<file path="src/rtl/rr_arb_pkg.sv">
// Shared types and helpers for the round-robin arbiters.
package rr_arb_pkg;

  typedef enum logic {
    IDLE = 1'b0,
    BUSY = 1'b1
  } arb_state_e;

  // Advance a round-robin pointer with an explicit wrap so N need not be a power of two.
  function automatic int rr_next(input int ptr, input int n);
    return (ptr >= n - 1) ? 0 : ptr + 1;
  endfunction

endpackage

</file>
<file path="src/rtl/rr_pick.sv">
// Rotating-priority encoder: the first asserted request at or after ptr wins,
// wrapping from N-1 back to 0.
module rr_pick #(
  parameter  int N = 5,
  localparam int W = $clog2(N)
) (
  input  logic [N-1:0] req,
  input  logic [W-1:0] ptr,
  output logic         any,
  output logic [W-1:0] idx
);

  int cand;

  always_comb begin
    any  = 1'b0;
    idx  = '0;
    cand = 0;
    for (int i = 0; i < N; i++) begin
      cand = int'(ptr) + i;
      if (cand >= N) cand = cand - N;
      if (!any && req[W'(cand)]) begin
        any = 1'b1;
        idx = W'(cand);
      end
    end
  end

endmodule

</file>
<file path="src/rtl/rr_port_arbiter.sv">
// Round-robin arbiter sharing one downstream port among N_REQ burst requesters.
// A grant holds for a whole burst, or until MAX_BURST beats force a release.
module rr_port_arbiter
  import rr_arb_pkg::*;
#(
  parameter  int N_REQ     = 5,
  parameter  int DATA_W    = 10,
  parameter  int MAX_BURST = 16,
  localparam int ID_W      = $clog2(N_REQ)
) (
  input  logic              clk,
  input  logic              rst,
  input  logic [N_REQ-1:0]  req_valid,
  input  logic [DATA_W-1:0] req_data [0:N_REQ-1],
  input  logic [N_REQ-1:0]  req_last,
  output logic [N_REQ-1:0]  req_ready,
  output logic              gnt_valid,
  output logic [DATA_W-1:0] gnt_data,
  output logic              gnt_last,
  output logic [ID_W-1:0]   gnt_id,
  input  logic              gnt_ready,
  output logic              burst_err
);

  localparam int              CNT_W    = $clog2(MAX_BURST + 1);
  localparam logic [CNT_W-1:0] LIMIT_CNT = CNT_W'(MAX_BURST - 1);

  arb_state_e       state_q, state_d;
  logic [ID_W-1:0]  owner_q, owner_d;
  logic [ID_W-1:0]  rr_ptr_q, rr_ptr_d;
  logic [CNT_W-1:0] beat_cnt_q, beat_cnt_d;
  logic             burst_err_q, burst_err_d;

  logic             pick_any;
  logic [ID_W-1:0]  pick_idx;
  logic             owner_last;
  logic             at_limit;
  logic             beat;

  rr_pick #(.N(N_REQ)) u_pick (
    .req (req_valid),
    .ptr (rr_ptr_q),
    .any (pick_any),
    .idx (pick_idx)
  );

  always_ff @(posedge clk or posedge rst) begin
    if (rst) begin
      state_q     <= IDLE;
      owner_q     <= '0;
      rr_ptr_q    <= '0;
      beat_cnt_q  <= '0;
      burst_err_q <= 1'b0;
    end else begin
      state_q     <= state_d;
      owner_q     <= owner_d;
      rr_ptr_q    <= rr_ptr_d;
      beat_cnt_q  <= beat_cnt_d;
      burst_err_q <= burst_err_d;
    end
  end

  always_comb begin
    state_d     = state_q;
    owner_d     = owner_q;
    rr_ptr_d    = rr_ptr_q;
    beat_cnt_d  = beat_cnt_q;
    burst_err_d = burst_err_q;
    req_ready   = '0;
    gnt_valid   = 1'b0;
    gnt_data    = '0;
    gnt_last    = 1'b0;
    gnt_id      = '0;
    owner_last  = 1'b0;
    at_limit    = 1'b0;
    beat        = 1'b0;

    case (state_q)
      IDLE: begin
        if (pick_any) begin
          owner_d = pick_idx;
          state_d = BUSY;
        end
      end
      BUSY: begin
        owner_last         = req_last[owner_q];
        at_limit           = (beat_cnt_q == LIMIT_CNT);
        gnt_valid          = req_valid[owner_q];
        gnt_data           = req_data[owner_q];
        gnt_id             = owner_q;
        req_ready[owner_q] = gnt_ready;
        gnt_last           = gnt_valid & (owner_last | at_limit);
        beat               = gnt_valid & gnt_ready;
        // The MAX_BURST-th beat ends the grant even without req_last and flags it.
        if (beat) begin
          if (owner_last || at_limit) begin
            state_d    = IDLE;
            beat_cnt_d = '0;
            rr_ptr_d   = ID_W'(rr_next(int'(owner_q), N_REQ));
            if (!owner_last) burst_err_d = 1'b1;
          end else begin
            beat_cnt_d = beat_cnt_q + 1'b1;
          end
        end
      end
      default: state_d = IDLE;
    endcase
  end

  assign burst_err = burst_err_q;

endmodule

</file>
<file path="config.mk">
export PLATFORM = ihp-sg13g2
export DESIGN_NAME = rr_port_arbiter
export DESIGN_NICKNAME = d
export VERILOG_FILES = /design/src/rtl/rr_arb_pkg.sv /design/src/rtl/rr_pick.sv /design/src/rtl/rr_port_arbiter.sv
export SDC_FILE = /design/constraint.sdc
export NUM_CORES = 1
export LEC_CHECK = 0
export BUFFER_PORTS_ARGS = -buffer_cell sg13g2_buf_2
export CAP_MARGIN = 20
export CORE_MARGIN = 24
export CORE_UTILIZATION = 55
export DETAILED_ROUTE_END_ITERATION = 8
export PLACE_DENSITY = 0.88
export SLEW_MARGIN = 20
export SYNTH_ARGS = -nofsm -noshare
export SYNTH_HDL_FRONTEND = slang
export SYNTH_SLANG_ARGS = --single-unit
</file>
<file path="constraint.sdc">
create_clock -name clk -period 3.4 [get_ports clk]
set_input_delay 0.68 -clock clk [delete_from_list [all_inputs] [get_ports clk]]
set_output_delay 0.68 -clock clk [all_outputs]
set_load 0.01 [all_outputs]
</file>
# After elaboration in Yosys (flattened, before gate mapping)
# Cells that the tools add are included.
[word_totals] register_bits=13 out_inout_bits=21 word_cells=102
[op_classes] n_addsub=11 magnitude_cmp=14 eq_ne=1 n_mux=50 n_bitwise=7 reduce_logical=14
[op_table] operator="$mux W3" count=12
[op_table] operator="$bmux W10 S3" count=1
[op_table] operator="$mux W10" count=3
[op_table] operator="$lt A3 B5 Y1 const B" count=5
[op_table] operator="$mux W1" count=23
[op_table] operator="$bmux W1 S3" count=7
[op_table] operator="$ge A4 B3 Y1 const B" count=4
[op_table] operator="$sub A3 B3 Y3 const B" count=5
[op_table] operator="$mux W5" count=2
[op_table] operator="$add A3 B2 Y4 const B" count=2
[op_table] operator="$ge A3 B3 Y1 const B" count=2
[op_table] operator="$add A5 B1 Y5 const B" count=1
[op_table] operator="$and A5 B5 Y5" count=1
[op_table] operator="$eq A5 B4 Y1 const B" count=1
[op_table] operator="$logic_and A1 B1 Y1" count=5
[op_table] operator="$add A3 B1 Y4 const B" count=1
[op_table] operator="$add A3 B3 Y4 const B" count=1
[op_table] operator="$ge A4 B4 Y1 const B" count=1
[op_table] operator="$logic_not A1 Y1" count=4
[op_table] operator="$lt A3 B4 Y1 const B" count=1
[op_table] operator="$not A3 Y4" count=1
[op_table] operator="$reduce_and A2 Y1" count=2
[op_table] operator="$reduce_and A4 Y1" count=1
[op_table] operator="$add A3 B1 Y3 const B" count=1
[op_table] operator="other kinds (8)" count=10

# Logic depth before layout (Yosys ltp)
# Gate-level depths: netlist (run 1).
[depth] ltp_word=20 mapped_depth=9 mapped_depth_nobuf=7

# Hierarchy
# Synthesis (run 1) repeated with hierarchy kept, for this count alone.
[unflattened] cells_unflattened=234 area_unflattened_um2=3361.4
[by_module_without_submodules] module="rr_port_arbiter" instances=1 cells_per_inst=123 area_per_inst_um2=2082.4
[by_module_without_submodules] module="rr_pick" instances=1 cells_per_inst=111 area_per_inst_um2=1279.0

# Least setup slack after synthesis (run 1)
# No wires, ideal clock.
[synth_timing] path_type="input port to output port" startpoint="input req_valid[3]" endpoint="output gnt_last" arrival_time_ps=1374 setup_slack_ps=1346 cell_stages=6 n_path_buf=1 path_cell_list="buf_1 > mux4_1 > and2_1 > a21o_1 > and2_1 > and2_1"
[synth_via] elab_chain_len=4
[synth_rtl] element="start, declared" line_no="rr_port_arbiter.sv:13" text="input logic [N_REQ-1:0] req_valid,"
[synth_rtl] element="$bmux W1 S3" line_no="rr_port_arbiter.sv:88" text="gnt_valid = req_valid[owner_q];"
[synth_rtl] element="$mux W1 (not written as such)" line_no="rr_port_arbiter.sv:88"
[synth_rtl] element="$and A1 B1 Y1" line_no="rr_port_arbiter.sv:92" text="gnt_last = gnt_valid & (owner_last | at_limit);"
[synth_rtl] element="$mux W1" line_no="rr_port_arbiter.sv:78" text="case (state_q)"
[synth_rtl] element="end, declared" line_no="rr_port_arbiter.sv:19" text="output logic gnt_last,"
# Every way passes these cells. The select of a mux whose other input is x is not followed.

# Worst setup path after layout (run 1)
[layout_timing] startpoint="register owner_q[0]" endpoint="output gnt_data[3]"
[layout_via] elab_chain_len=5
[layout_rtl] element="start, declared" line_no="rr_port_arbiter.sv:29" text="logic [ID_W-1:0] owner_q, owner_d;"
[layout_rtl] element="start signal, assigned" line_no="rr_port_arbiter.sv:56" text="owner_q <= owner_d;"
[layout_rtl] element="$not A3 Y4 (not written as such)" line_no="rr_port_arbiter.sv:89" text="gnt_data = req_data[owner_q];"
[layout_rtl] element="$bmux W10 S3" line_no="rr_port_arbiter.sv:89"
[layout_rtl] element="$mux W10 (not written as such) (2 in a row)" line_no="rr_port_arbiter.sv:89"
[layout_rtl] element="$mux W10" line_no="rr_port_arbiter.sv:78"
[layout_rtl] element="end, declared" line_no="rr_port_arbiter.sv:18" text="output logic [DATA_W-1:0] gnt_data,"
# Every way passes these cells. The select of a mux whose other input is x is not followed.

==> impl_metrics.yaml, run 1 <==
run_status:
  status: "complete, no violations"
floorplan:
  die_h_um: 123.1
  tapcell.inserted: 0
  coreArea_um2: 5378
  start_util_pct: 57.69
  dieWidth_um: 123.1
  num_rows: 19
  io_pins: 84
  die_area_um2: 15150
synth:
  synth_mux_area_share_pct: 19.60
  synth_seq_area_share_pct: 20.53
  yosysWarningCount: 1
  syn_area_per_cell_um2: 12.87
  synthFlopType: "dfrbpq_1"
  synth_comb_area_leader: "simple AND/OR/NAND/NOR gates"
  synthSimpleGateAreaFrac_pct: 27.55
  synthCells: 241
  ys_types: 32
  syn_nets: 304
  synth_compound_area_share_pct: 23.84
  synthXorXnorAreaFrac_pct: 0.9359
  ys_seq_elements: 13
  synth_area_um2: 3103
placed_design:
  io_buffers: 83
  hpwl_mm: 7.451
  globalplace.congestion: 0.5665
  dp_slack_ns: 1.254
  place_inst: 330
clock_network:
  holdBufCountCts: 0
  worstSkewPairLatency_ns: 0.17
  postCtsSetupBuffers: 0
  cts.sinks: 13
  cts_root_buf: "buf_4"
  clkTransAtPathRegs_ns: 0.05
  cts.repair.resized: 0
  h-tree-depth: 1
  cts_buffers: 3
  cts_tree: "built"
  cts_buffer_depth: 2
finish:
  final_util_pct: 72.64
  fillers: 265
  syn2layout_area_growth_pct: 25.91
  diodes: 0
  fin_cells: 334
  nets: 398
  final_cell_mix: "83 x buf_2, 25 x buf_1, 24 x nor2_1, 24 x mux2_1, 22 x a22oi_1"
  drive_gt1_share_pct: 27.25
  multi_input_area_um2: 2232
  final_common_cell: "buf_2"
  regArea_um2: 636.9
sta:
  fmax_mhz: 456.1
  setup_viol: 0
  rsz0062_at_grt: "no"
  worst_slew_pin_slew_ns: 0.4236
  period_minus_slack_ns: 2.192
  timing.final.ws_setup_ns: 1.208
  finClkSkew_ns: 0.004589
  fin_crit_sh_pct: 64.48
  slew_headroom_pct: 83.11
  setup_tns_ns: 0
  finalMaxSlewViolations: 0
  drv_fanout: 0
  finalHoldViolCount: 0
setup_path:
  worstSetupPathType: "reg -> out"
  crit_family: "buffers and inverters"
  path_cells: "buf_1 -> inv_1 -> nor2_1 -> a22oi_1 -> or2_1 -> a21oi_1 -> buf_2"
  worst-path-buf-inv: 3
  r2r_start: "rr_ptr_q[1]"
  worstRegToRegCells: 10
  cp.depth: 7
  crit_fanout: 6
  crit_end: "gnt_data[3]"
  start_kind: "flip-flop"
  slowest_delay_ns: 0.29
  end_kind: "output port"
  cp-startpoint: "owner_q[0]"
  critPathRequiredTime_ns: 2.72
  cp_slowest_cell: "dfrbpq_1"
  cp.arrival_ns: 1.51
  reg2reg_to: "owner_q[2]"
  reg2reg_slack_ns: 1.41
detailed_routing:
  route.detailed.drc: 0
  wl_per_cell_um: 26.15
  vias_per_cell: 6.213
  wl_mm: 8.735
  first_iter_violations: 143
  route.vias.total: 2075
  dr.pass1.iters: 4
  ant_nets: 0
grt:
  grt_overflow: 0
  grt_pass1_vias: 1993
  grt_pass1_wl_mm: 13.21
  grt_start_max_net_pins: 9
  grtUsageTotal_pct: 7.422
  antenna_found_initial: 0
min_path:
  hold_class: "reg -> reg"
power:
  p_leak_nw: 116.8
  ir_drop_uv: 3867
  total_power_mw: 1.316
  power.density_nw_per_um2: 336.8
run:
  maxCapViolations: 0
layout make-up:
type | instances | share of cell area [%]
Inverter | 10 | 1.393
Clock inverter | 1 | 0.1393
Multi-Input combinational cell | 199 | 57.13
Sequential cell | 13 | 16.30
Clock buffer | 3 | 1.115
Timing Repair Buffer | 108 | 23.92
flip-flops by register name (all words and copies together), names as in the netlist:
name,flops
owner_q,3
rr_ptr_q,3
burst_err,1
beat_cnt_q,5
state_q,1
layer usage:
metal	track usage [%]	wire length, um	vias to the layer above
Metal1	-	-	1079
Metal2	21.60	5444	952
Metal3	9.562	3126	44
Metal4	0	165	0
Metal5	0	0	-
synthesized netlist by cell type (all sizes together) (5+ instances only):
master / number / area (um2)
nor2: 24 / 174.2
inv: 10 / 54.43
o21ai: 20 / 181.4
dfrbpq: 13 / 636.9
buf: 19 / 179.6
a21o: 7 / 88.91
nand2b: 9 / 81.65
nor3: 9 / 88.91
nor4: 7 / 87.09
a21oi: 19 / 172.4
and2: 5 / 45.36
mux2: 25 / 455.4
nand2: 12 / 87.09
nor2b: 8 / 76.20
a22oi: 22 / 238.7
or2: 10 / 92.53
nand3: 8 / 72.58
how the worst min path moves through the flow:
stage / from / end / slack (ns) / cells past startpoint
after floorplan: beat_cnt_q[4] / beat_cnt_q[4] / 0.26 / 1
after detailed placement: beat_cnt_q[4] / beat_cnt_q[4] / 0.27 / 1
final: beat_cnt_q[4] / beat_cnt_q[4] / 0.28 / 1
after global routing: beat_cnt_q[4] / beat_cnt_q[4] / 0.29 / 1
after CTS: beat_cnt_q[4] / beat_cnt_q[4] / 0.29 / 1
after global placement: beat_cnt_q[4] / beat_cnt_q[4] / 0.27 / 1
metrics by stage:
step	hold slack, ns	instance area [um2]
global placement	0.2673	3857
global route	0.2941	3906
CTS	0.2870	3906
finish	0.2836	3906
detailed placement	0.2733	3857
floorplan	0.2585	3103
where the power goes:
group	internal (mW)	total, mW	switching [mW]
clock network	0.0334	0.0646	0.0312
logic	0.427	0.912	0.485
registers	0.287	0.339	0.0515
logic make-up (layout without fill, tap and decap cells):
group / after synthesis / after routing
buf+inv: 29 / 122
compound gates: 72 / 72
flops: 13 / 13
simple gates: 96 / 96
xor+xnor: 2 / 2
mux: 29 / 29
Note: power is estimated with default switching activity, not from simulation.
==> run 2, diff against run 1 <==
--- a/config.mk
+++ b/config.mk
@@ -8,9 +8,9 @@
 export BUFFER_PORTS_ARGS = -buffer_cell sg13g2_buf_2
 export CAP_MARGIN = 20
 export CORE_MARGIN = 24
-export CORE_UTILIZATION = 55
+export CORE_UTILIZATION = 46
 export DETAILED_ROUTE_END_ITERATION = 8
-export PLACE_DENSITY = 0.88
+export PLACE_DENSITY = 0.78
 export SLEW_MARGIN = 20
 export SYNTH_ARGS = -nofsm -noshare
 export SYNTH_HDL_FRONTEND = slang
==> constraint.sdc (replaced) <==
create_clock -name clk -period 1.99 [get_ports clk]
set_input_delay 0.398 -clock clk [delete_from_list [all_inputs] [get_ports clk]]
set_output_delay 0.398 -clock clk [all_outputs]
set_load 0.01 [all_outputs]
==> run 2 against run 1 <==
  * Cell area is 0.23% higher
  * Cell count is 0.30% higher
  * Wire length is 3.9% higher
  * Via count is 2.0% higher
  * Clock power is 70% higher
  * Power is 73% higher
  * Critical path type unchanged
==> impl_metrics.yaml, run 2 (synthesis gave the netlist of run 1 again) <==
clock_network:
  cts.sinks: 13
  cts_buffers: 3
  worstSkewPairLatency_ns: 0.17
  clkTransAtPathRegs_ns: 0.04
  holdBufCountCts: 0
  cts.repair.resized: 0
  cts_root_buf: "buf_4"
  cts_tree: "built"
  cts_buffer_depth: 2
  h-tree-depth: 1
  postCtsSetupBuffers: 0
sta:
  slew_headroom_pct: 82.76
  rsz0062_at_grt: "no"
  finalMaxSlewViolations: 0
  finClkSkew_ns: 0.003573
  fmax_mhz: 544.1
  timing.final.ws_setup_ns: 0.1521
  drv_fanout: 0
  worst_slew_pin_slew_ns: 0.4322
  setup_tns_ns: 0
  timing.hold.ws_ns: 0.2846
  period_minus_slack_ns: 1.838
  setup_viol: 0
  fin_crit_sh_pct: 92.35
  finalHoldViolCount: 0
detailed_routing:
  route.detailed.drc: 0
  first_iter_violations: 122
  wl_per_cell_um: 27.09
  dr_wl_metal4_um: 191
  wl_mm: 9.076
  ant_nets: 0
  metal3WireLength_mm: 3.389
  route.vias.total: 2116
  vias_per_cell: 6.316
  dr.pass1.iters: 4
  wl_metal2_mm: 5.485
finish:
  syn2layout_area_growth_pct: 26.20
  nets: 399
  multi_input_area_um2: 2232
  drive_gt1_share_pct: 27.46
  top_register: "beat_cnt_q"
  fin_area_um2: 3915
  regArea_um2: 636.9
  largest_reg_flops: 5
  diodes: 0
  fillers: 393
  final_common_cell: "buf_2"
  top_regs: "beat_cnt_q x5, owner_q x3, rr_ptr_q x3"
  final_cell_mix: "84 x buf_2, 25 x buf_1, 24 x nor2_1, 24 x mux2_1, 22 x a22oi_1"
power:
  pwr-share-seq_pct: 25.4
  power.density_nw_per_um2: 582.0
  combPwrFrac_pct: 69.8
  internal_power_mw: 1.283
  p_leak_nw: 178.7
  clockPowerShare_pct: 4.8
  p_sw_mw: 0.9957
  p_sw_share_pct: 43.70
  ir_drop_uv: 2766
floorplan:
  tapcell.inserted: 0
  num_rows: 21
  io_pins: 84
  die_area_um2: 16930
  coreArea_um2: 6516
  dieWidth_um: 130.1
  die_h_um: 130.1
  start_util_pct: 47.62
grt:
  antenna_found_initial: 0
  grt_start_max_net_pins: 9
  grt_pass1_wl_mm: 13.86
  grt_pass1_vias: 2067
  grt_overflow: 0
  grtUsageTotal_pct: 6.894
placed_design:
  hpwl_mm: 7.728
  dp_slack_ns: 0.2345
  place_area_um2: 3866
  io_buffers: 83
  globalplace.congestion: 0.5741
setup_path:
  r2r_start: "rr_ptr_q[1]"
  path_cells: "buf_2 -> inv_1 -> nor2_1 -> a22oi_1 -> or2_1 -> a21oi_1 -> buf_2"
  start_kind: "flip-flop"
  crit_top_cell: "buf_2"
  worst-path-buf-inv: 3
  cp-startpoint: "owner_q[0]"
  end_kind: "output port"
  crit_fanout: 8
  critPathRequiredTime_ns: 1.59
  cp.arrival_ns: 1.44
  worstSetupPathType: "reg -> out"
  worstRegToRegCells: 8
  cp.depth: 7
  crit_family: "buffers and inverters"
  cp_slowest_cell: "dfrbpq_1"
  slowest_delay_ns: 0.27
min_path:
  hold_class: "reg -> reg"
  whs_path_depth: 1
  hp-start: "beat_cnt_q[4]"
run_status:
  status: "complete, no violations"
run:
  maxCapViolations: 0
## run 2: changes by cell type in the layout (fill, tap and decap cells not counted), sizes merged
cell,change
buf,+1
## run 2: power groups by stage
stage | Combinational, mW | Sequential, mW | Clock, mW
finish | 1.59 | 0.578 | 0.110
global route | 1.73 | 0.590 | 0.120
global placement | 1.55 | 0.581 | 0
floorplan | 1.15 | 0.542 | 0
CTS | 1.58 | 0.577 | 0.112
detailed placement | 1.57 | 0.582 | 0
## run 2: layer usage
| metal | part of all wire [%] | GRT usage (%) |
|---|---|---|
| Metal5 | 0.11 | 0 |
| Metal4 | 2.1 | 0 |
| Metal3 | 37 | 9.178 |
| Metal2 | 60 | 19.68 |
## run 2: per-stage QoR
stage / total power [mW] / utilization, % / instances
after floorplan: 1.692 / - / 241
after global placement: 2.134 / 59.34 / 331
after detailed placement: 2.155 / 59.34 / 331
after CTS: 2.269 / 60.09 / 335
after global routing: 2.438 / 60.09 / 335
final: 2.279 / 60.09 / 335
## run 2: cell type report
cell class | count | area share [%]
timing repair buffer | 109 | 24.10
clock inverter | 1 | 0.1390
inverter | 10 | 1.390
multi-input combinational | 199 | 57.00
clock buffer | 3 | 1.112
sequential | 13 | 16.27
## run 2: final timing paths
| check | to | slack, ns |
|---|---|---|
| min reg2reg | beat_cnt_q[4] | 0.28 |
| max reg2reg | owner_q[2] | 0.28 |
| max in group asynchronous | owner_q[1] | 1.17 |
| max | gnt_data[0] | 0.15 |
| min | beat_cnt_q[4] | 0.28 |
| min in group asynchronous | burst_err | 0.54 |
## run 2: worst reg2reg max path: stages (launching register included)
cell,delay (ns)
dfrbpq_1,0.25
buf_1,0.17
mux2_1,0.21
mux2_1,0.12
mux2_1,0.14
or3_1,0.18
nor4_2,0.20
or2_2,0.15
mux2_1,0.15
==> run 3, diff against run 2 <==
--- a/config.mk
+++ b/config.mk
@@ -8,9 +8,9 @@
 export BUFFER_PORTS_ARGS = -buffer_cell sg13g2_buf_2
 export CAP_MARGIN = 20
 export CORE_MARGIN = 24
-export CORE_UTILIZATION = 46
+export CORE_UTILIZATION = 51
 export DETAILED_ROUTE_END_ITERATION = 8
-export PLACE_DENSITY = 0.78
+export PLACE_DENSITY = 0.82
 export SLEW_MARGIN = 20
 export SYNTH_ARGS = -nofsm -noshare
 export SYNTH_HDL_FRONTEND = slang
==> constraint.sdc (replaced) <==
create_clock -name clk -period 1.8 [get_ports clk]
set_input_delay 0.36 -clock clk [delete_from_list [all_inputs] [get_ports clk]]
set_output_delay 0.36 -clock clk [all_outputs]
set_load 0.01 [all_outputs]
==> run 3 against run 2 <==
  * First-iteration DRC count shrank 7.4%
  * Sequential power grew 15%
  * Via count shrank 1.5%
  * Hold slack gained 0.0027 ns
  * Clock skew shrank 0.0030 ns
  * Critical path depth shrank 1
  * Clock power grew 7%
  * Critical path type unchanged
  * Worst setup slack lost 0.025 ns
  * Sequential share of layout area shrank 0.17 points
==> impl_metrics.yaml, run 3 (synthesis gave the netlist of run 1 again) <==
clock_network:
  h-tree-depth: 1
  cts_buffer_depth: 2
  cts_buffers: 3
  clkTransAtPathRegs_ns: 0.04
  cts.sinks: 13
  worstSkewPairLatency_ns: 0.17
  cts_tree: "built"
  cts_root_buf: "buf_4"
placed_design:
  io_buffers: 83
  globalplace.congestion: 0.5774
  place_area_um2: 3874
  hpwl_mm: 7.742
power:
  p_sw_mw: 1.114
  power.density_nw_per_um2: 644.8
  p_sw_share_pct: 43.66
  combPwrFrac_pct: 69.3
  clockPowerShare_pct: 4.6
  ir_drop_uv: 5833
  internal_power_mw: 1.438
  p_leak_nw: 124.4
  pwr-share-seq_pct: 26.0
detailed_routing:
  vias_per_cell: 6.147
  wl_mm: 9.128
  route.detailed.drc: 0
  first_iter_violations: 113
  ant_nets: 0
  dr.pass1.iters: 4
  wl_per_cell_um: 26.93
  route.vias.total: 2084
setup_path:
  worstSetupPathType: "reg -> out"
  cp_slowest_cell: "dfrbpq_1"
  path_cells: "buf_1 -> mux2_1 -> a22oi_1 -> or2_1 -> a21oi_1 -> buf_2"
  crit_fanout: 8
  critPathRequiredTime_ns: 1.44
  start_kind: "flip-flop"
  crit_family: "buffers and inverters"
  slowest_delay_ns: 0.32
  worst-path-buf-inv: 2
  cp.arrival_ns: 1.31
  end_kind: "output port"
floorplan:
  start_util_pct: 55.56
  num_rows: 19
  die_h_um: 126.0
  die_area_um2: 15870
  io_pins: 84
  coreArea_um2: 5585
  dieWidth_um: 126.0
  tapcell.inserted: 0
finish:
  final_cell_mix: "85 x buf_2, 28 x buf_1, 24 x mux2_1"
  drive_gt1_share_pct: 28.02
  top_regs: "beat_cnt_q x5, owner_q x3, rr_ptr_q x3"
  largest_reg_flops: 5
  fin_area_um2: 3957
  diodes: 0
  top_register: "beat_cnt_q"
  syn2layout_area_growth_pct: 27.54
  nets: 403
  final_common_cell: "buf_2"
  final_util_pct: 70.86
grt:
  grt_overflow: 0
  grt_pass1_vias: 2030
  grt_start_max_net_pins: 9
  grtUsageTotal_pct: 7.732
  grt_pass1_wl_mm: 13.82
  antenna_found_initial: 0
sta:
  fin_crit_sh_pct: 92.91
  finClkSkew_ns: 0.0005437
  setup_tns_ns: 0
  worst_slew_pin_slew_ns: 0.2311
  period_minus_slack_ns: 1.672
  slew_headroom_pct: 90.78
  rsz0062_at_grt: "no"
  finalMaxSlewViolations: 0
  setup_viol: 0
  fmax_mhz: 597.9
  finalHoldViolCount: 0
  drv_fanout: 0
run:
  maxCapViolations: 0
min_path:
  hold_class: "reg -> reg"
run_status:
  status: "complete, no violations"
run 3: changes by cell type in the layout (fill, tap and decap cells not counted), sizes merged:
cell,before,now
buf,112,116
run 3: repair_timing:
item                                    4_1_cts  5_1_grt
resized for setup                             0        3
hold buffers                                  0        0
setup buffers                                 0        3
endpoints found under the setup margin        0        8
run 3: power by group through the flow:
stage | Combinational [mW] | Sequential [mW] | Clock, mW
floorplan | 1.27 | 0.599 | 0
global placement | 1.68 | 0.669 | 0
detailed placement | 1.70 | 0.670 | 0
CTS | 1.71 | 0.665 | 0.120
global route | 1.92 | 0.679 | 0.137
finish | 1.77 | 0.664 | 0.118
run 3: per-stage QoR:
step	setup WS (ns)	hold slack, ns	instances	power (mW)
after floorplan	0.2209	0.2585	241	1.870
after global placement	0.1422	0.2719	332	2.347
after detailed placement	0.1100	0.2723	332	2.373
after CTS	0.08209	0.2862	336	2.497
after global routing	0.02237	0.2993	339	2.737
final	0.1276	0.2874	339	2.552
run 3: worst reg2reg max path: cells and delay by family (launching register included):
kind,cells,stage delay [ns]
buffers and inverters,3,0.48
AO/OA/AOI/OAI,2,0.21
multiplexers,1,0.15
flip-flops,1,0.29
AND/OR/NAND/NOR,3,0.43
run 3: final timing paths:
check	cells after the start	from	to	slack [ns]
worst max-delay path	6	owner_q[0]	gnt_data[3]	0.13
worst min-delay path	1	beat_cnt_q[4]	beat_cnt_q[4]	0.29
worst max register to register	9	rr_ptr_q[1]	owner_q[2]	0.13
worst min register to register	1	beat_cnt_q[4]	beat_cnt_q[4]	0.29
max in group asynchronous	3	rst	state_q	1.02
min in group asynchronous	2	rst	burst_err	0.50
run 3: per-layer routing:
layer   GRT usage [%]  wire length (um)  vias to the layer above
Metal3          11.32              3718                       79
Metal4              0               288                        0
Metal1              -                 -                     1086
Metal5              0                 0                        -
Metal2          20.71              5121                      919
run 3: layout make-up:
| cell class | count | area, um2 |
|---|---|---|
| clock inverters | 1 | 5.443 |
| clock buffers | 3 | 43.55 |
| flip-flops and latches | 13 | 636.9 |
| repair buffers | 113 | 974.3 |
| multi-input cells | 199 | 2243 |
| inverters | 10 | 54.43 |
| fillers | 294 | 1628 |
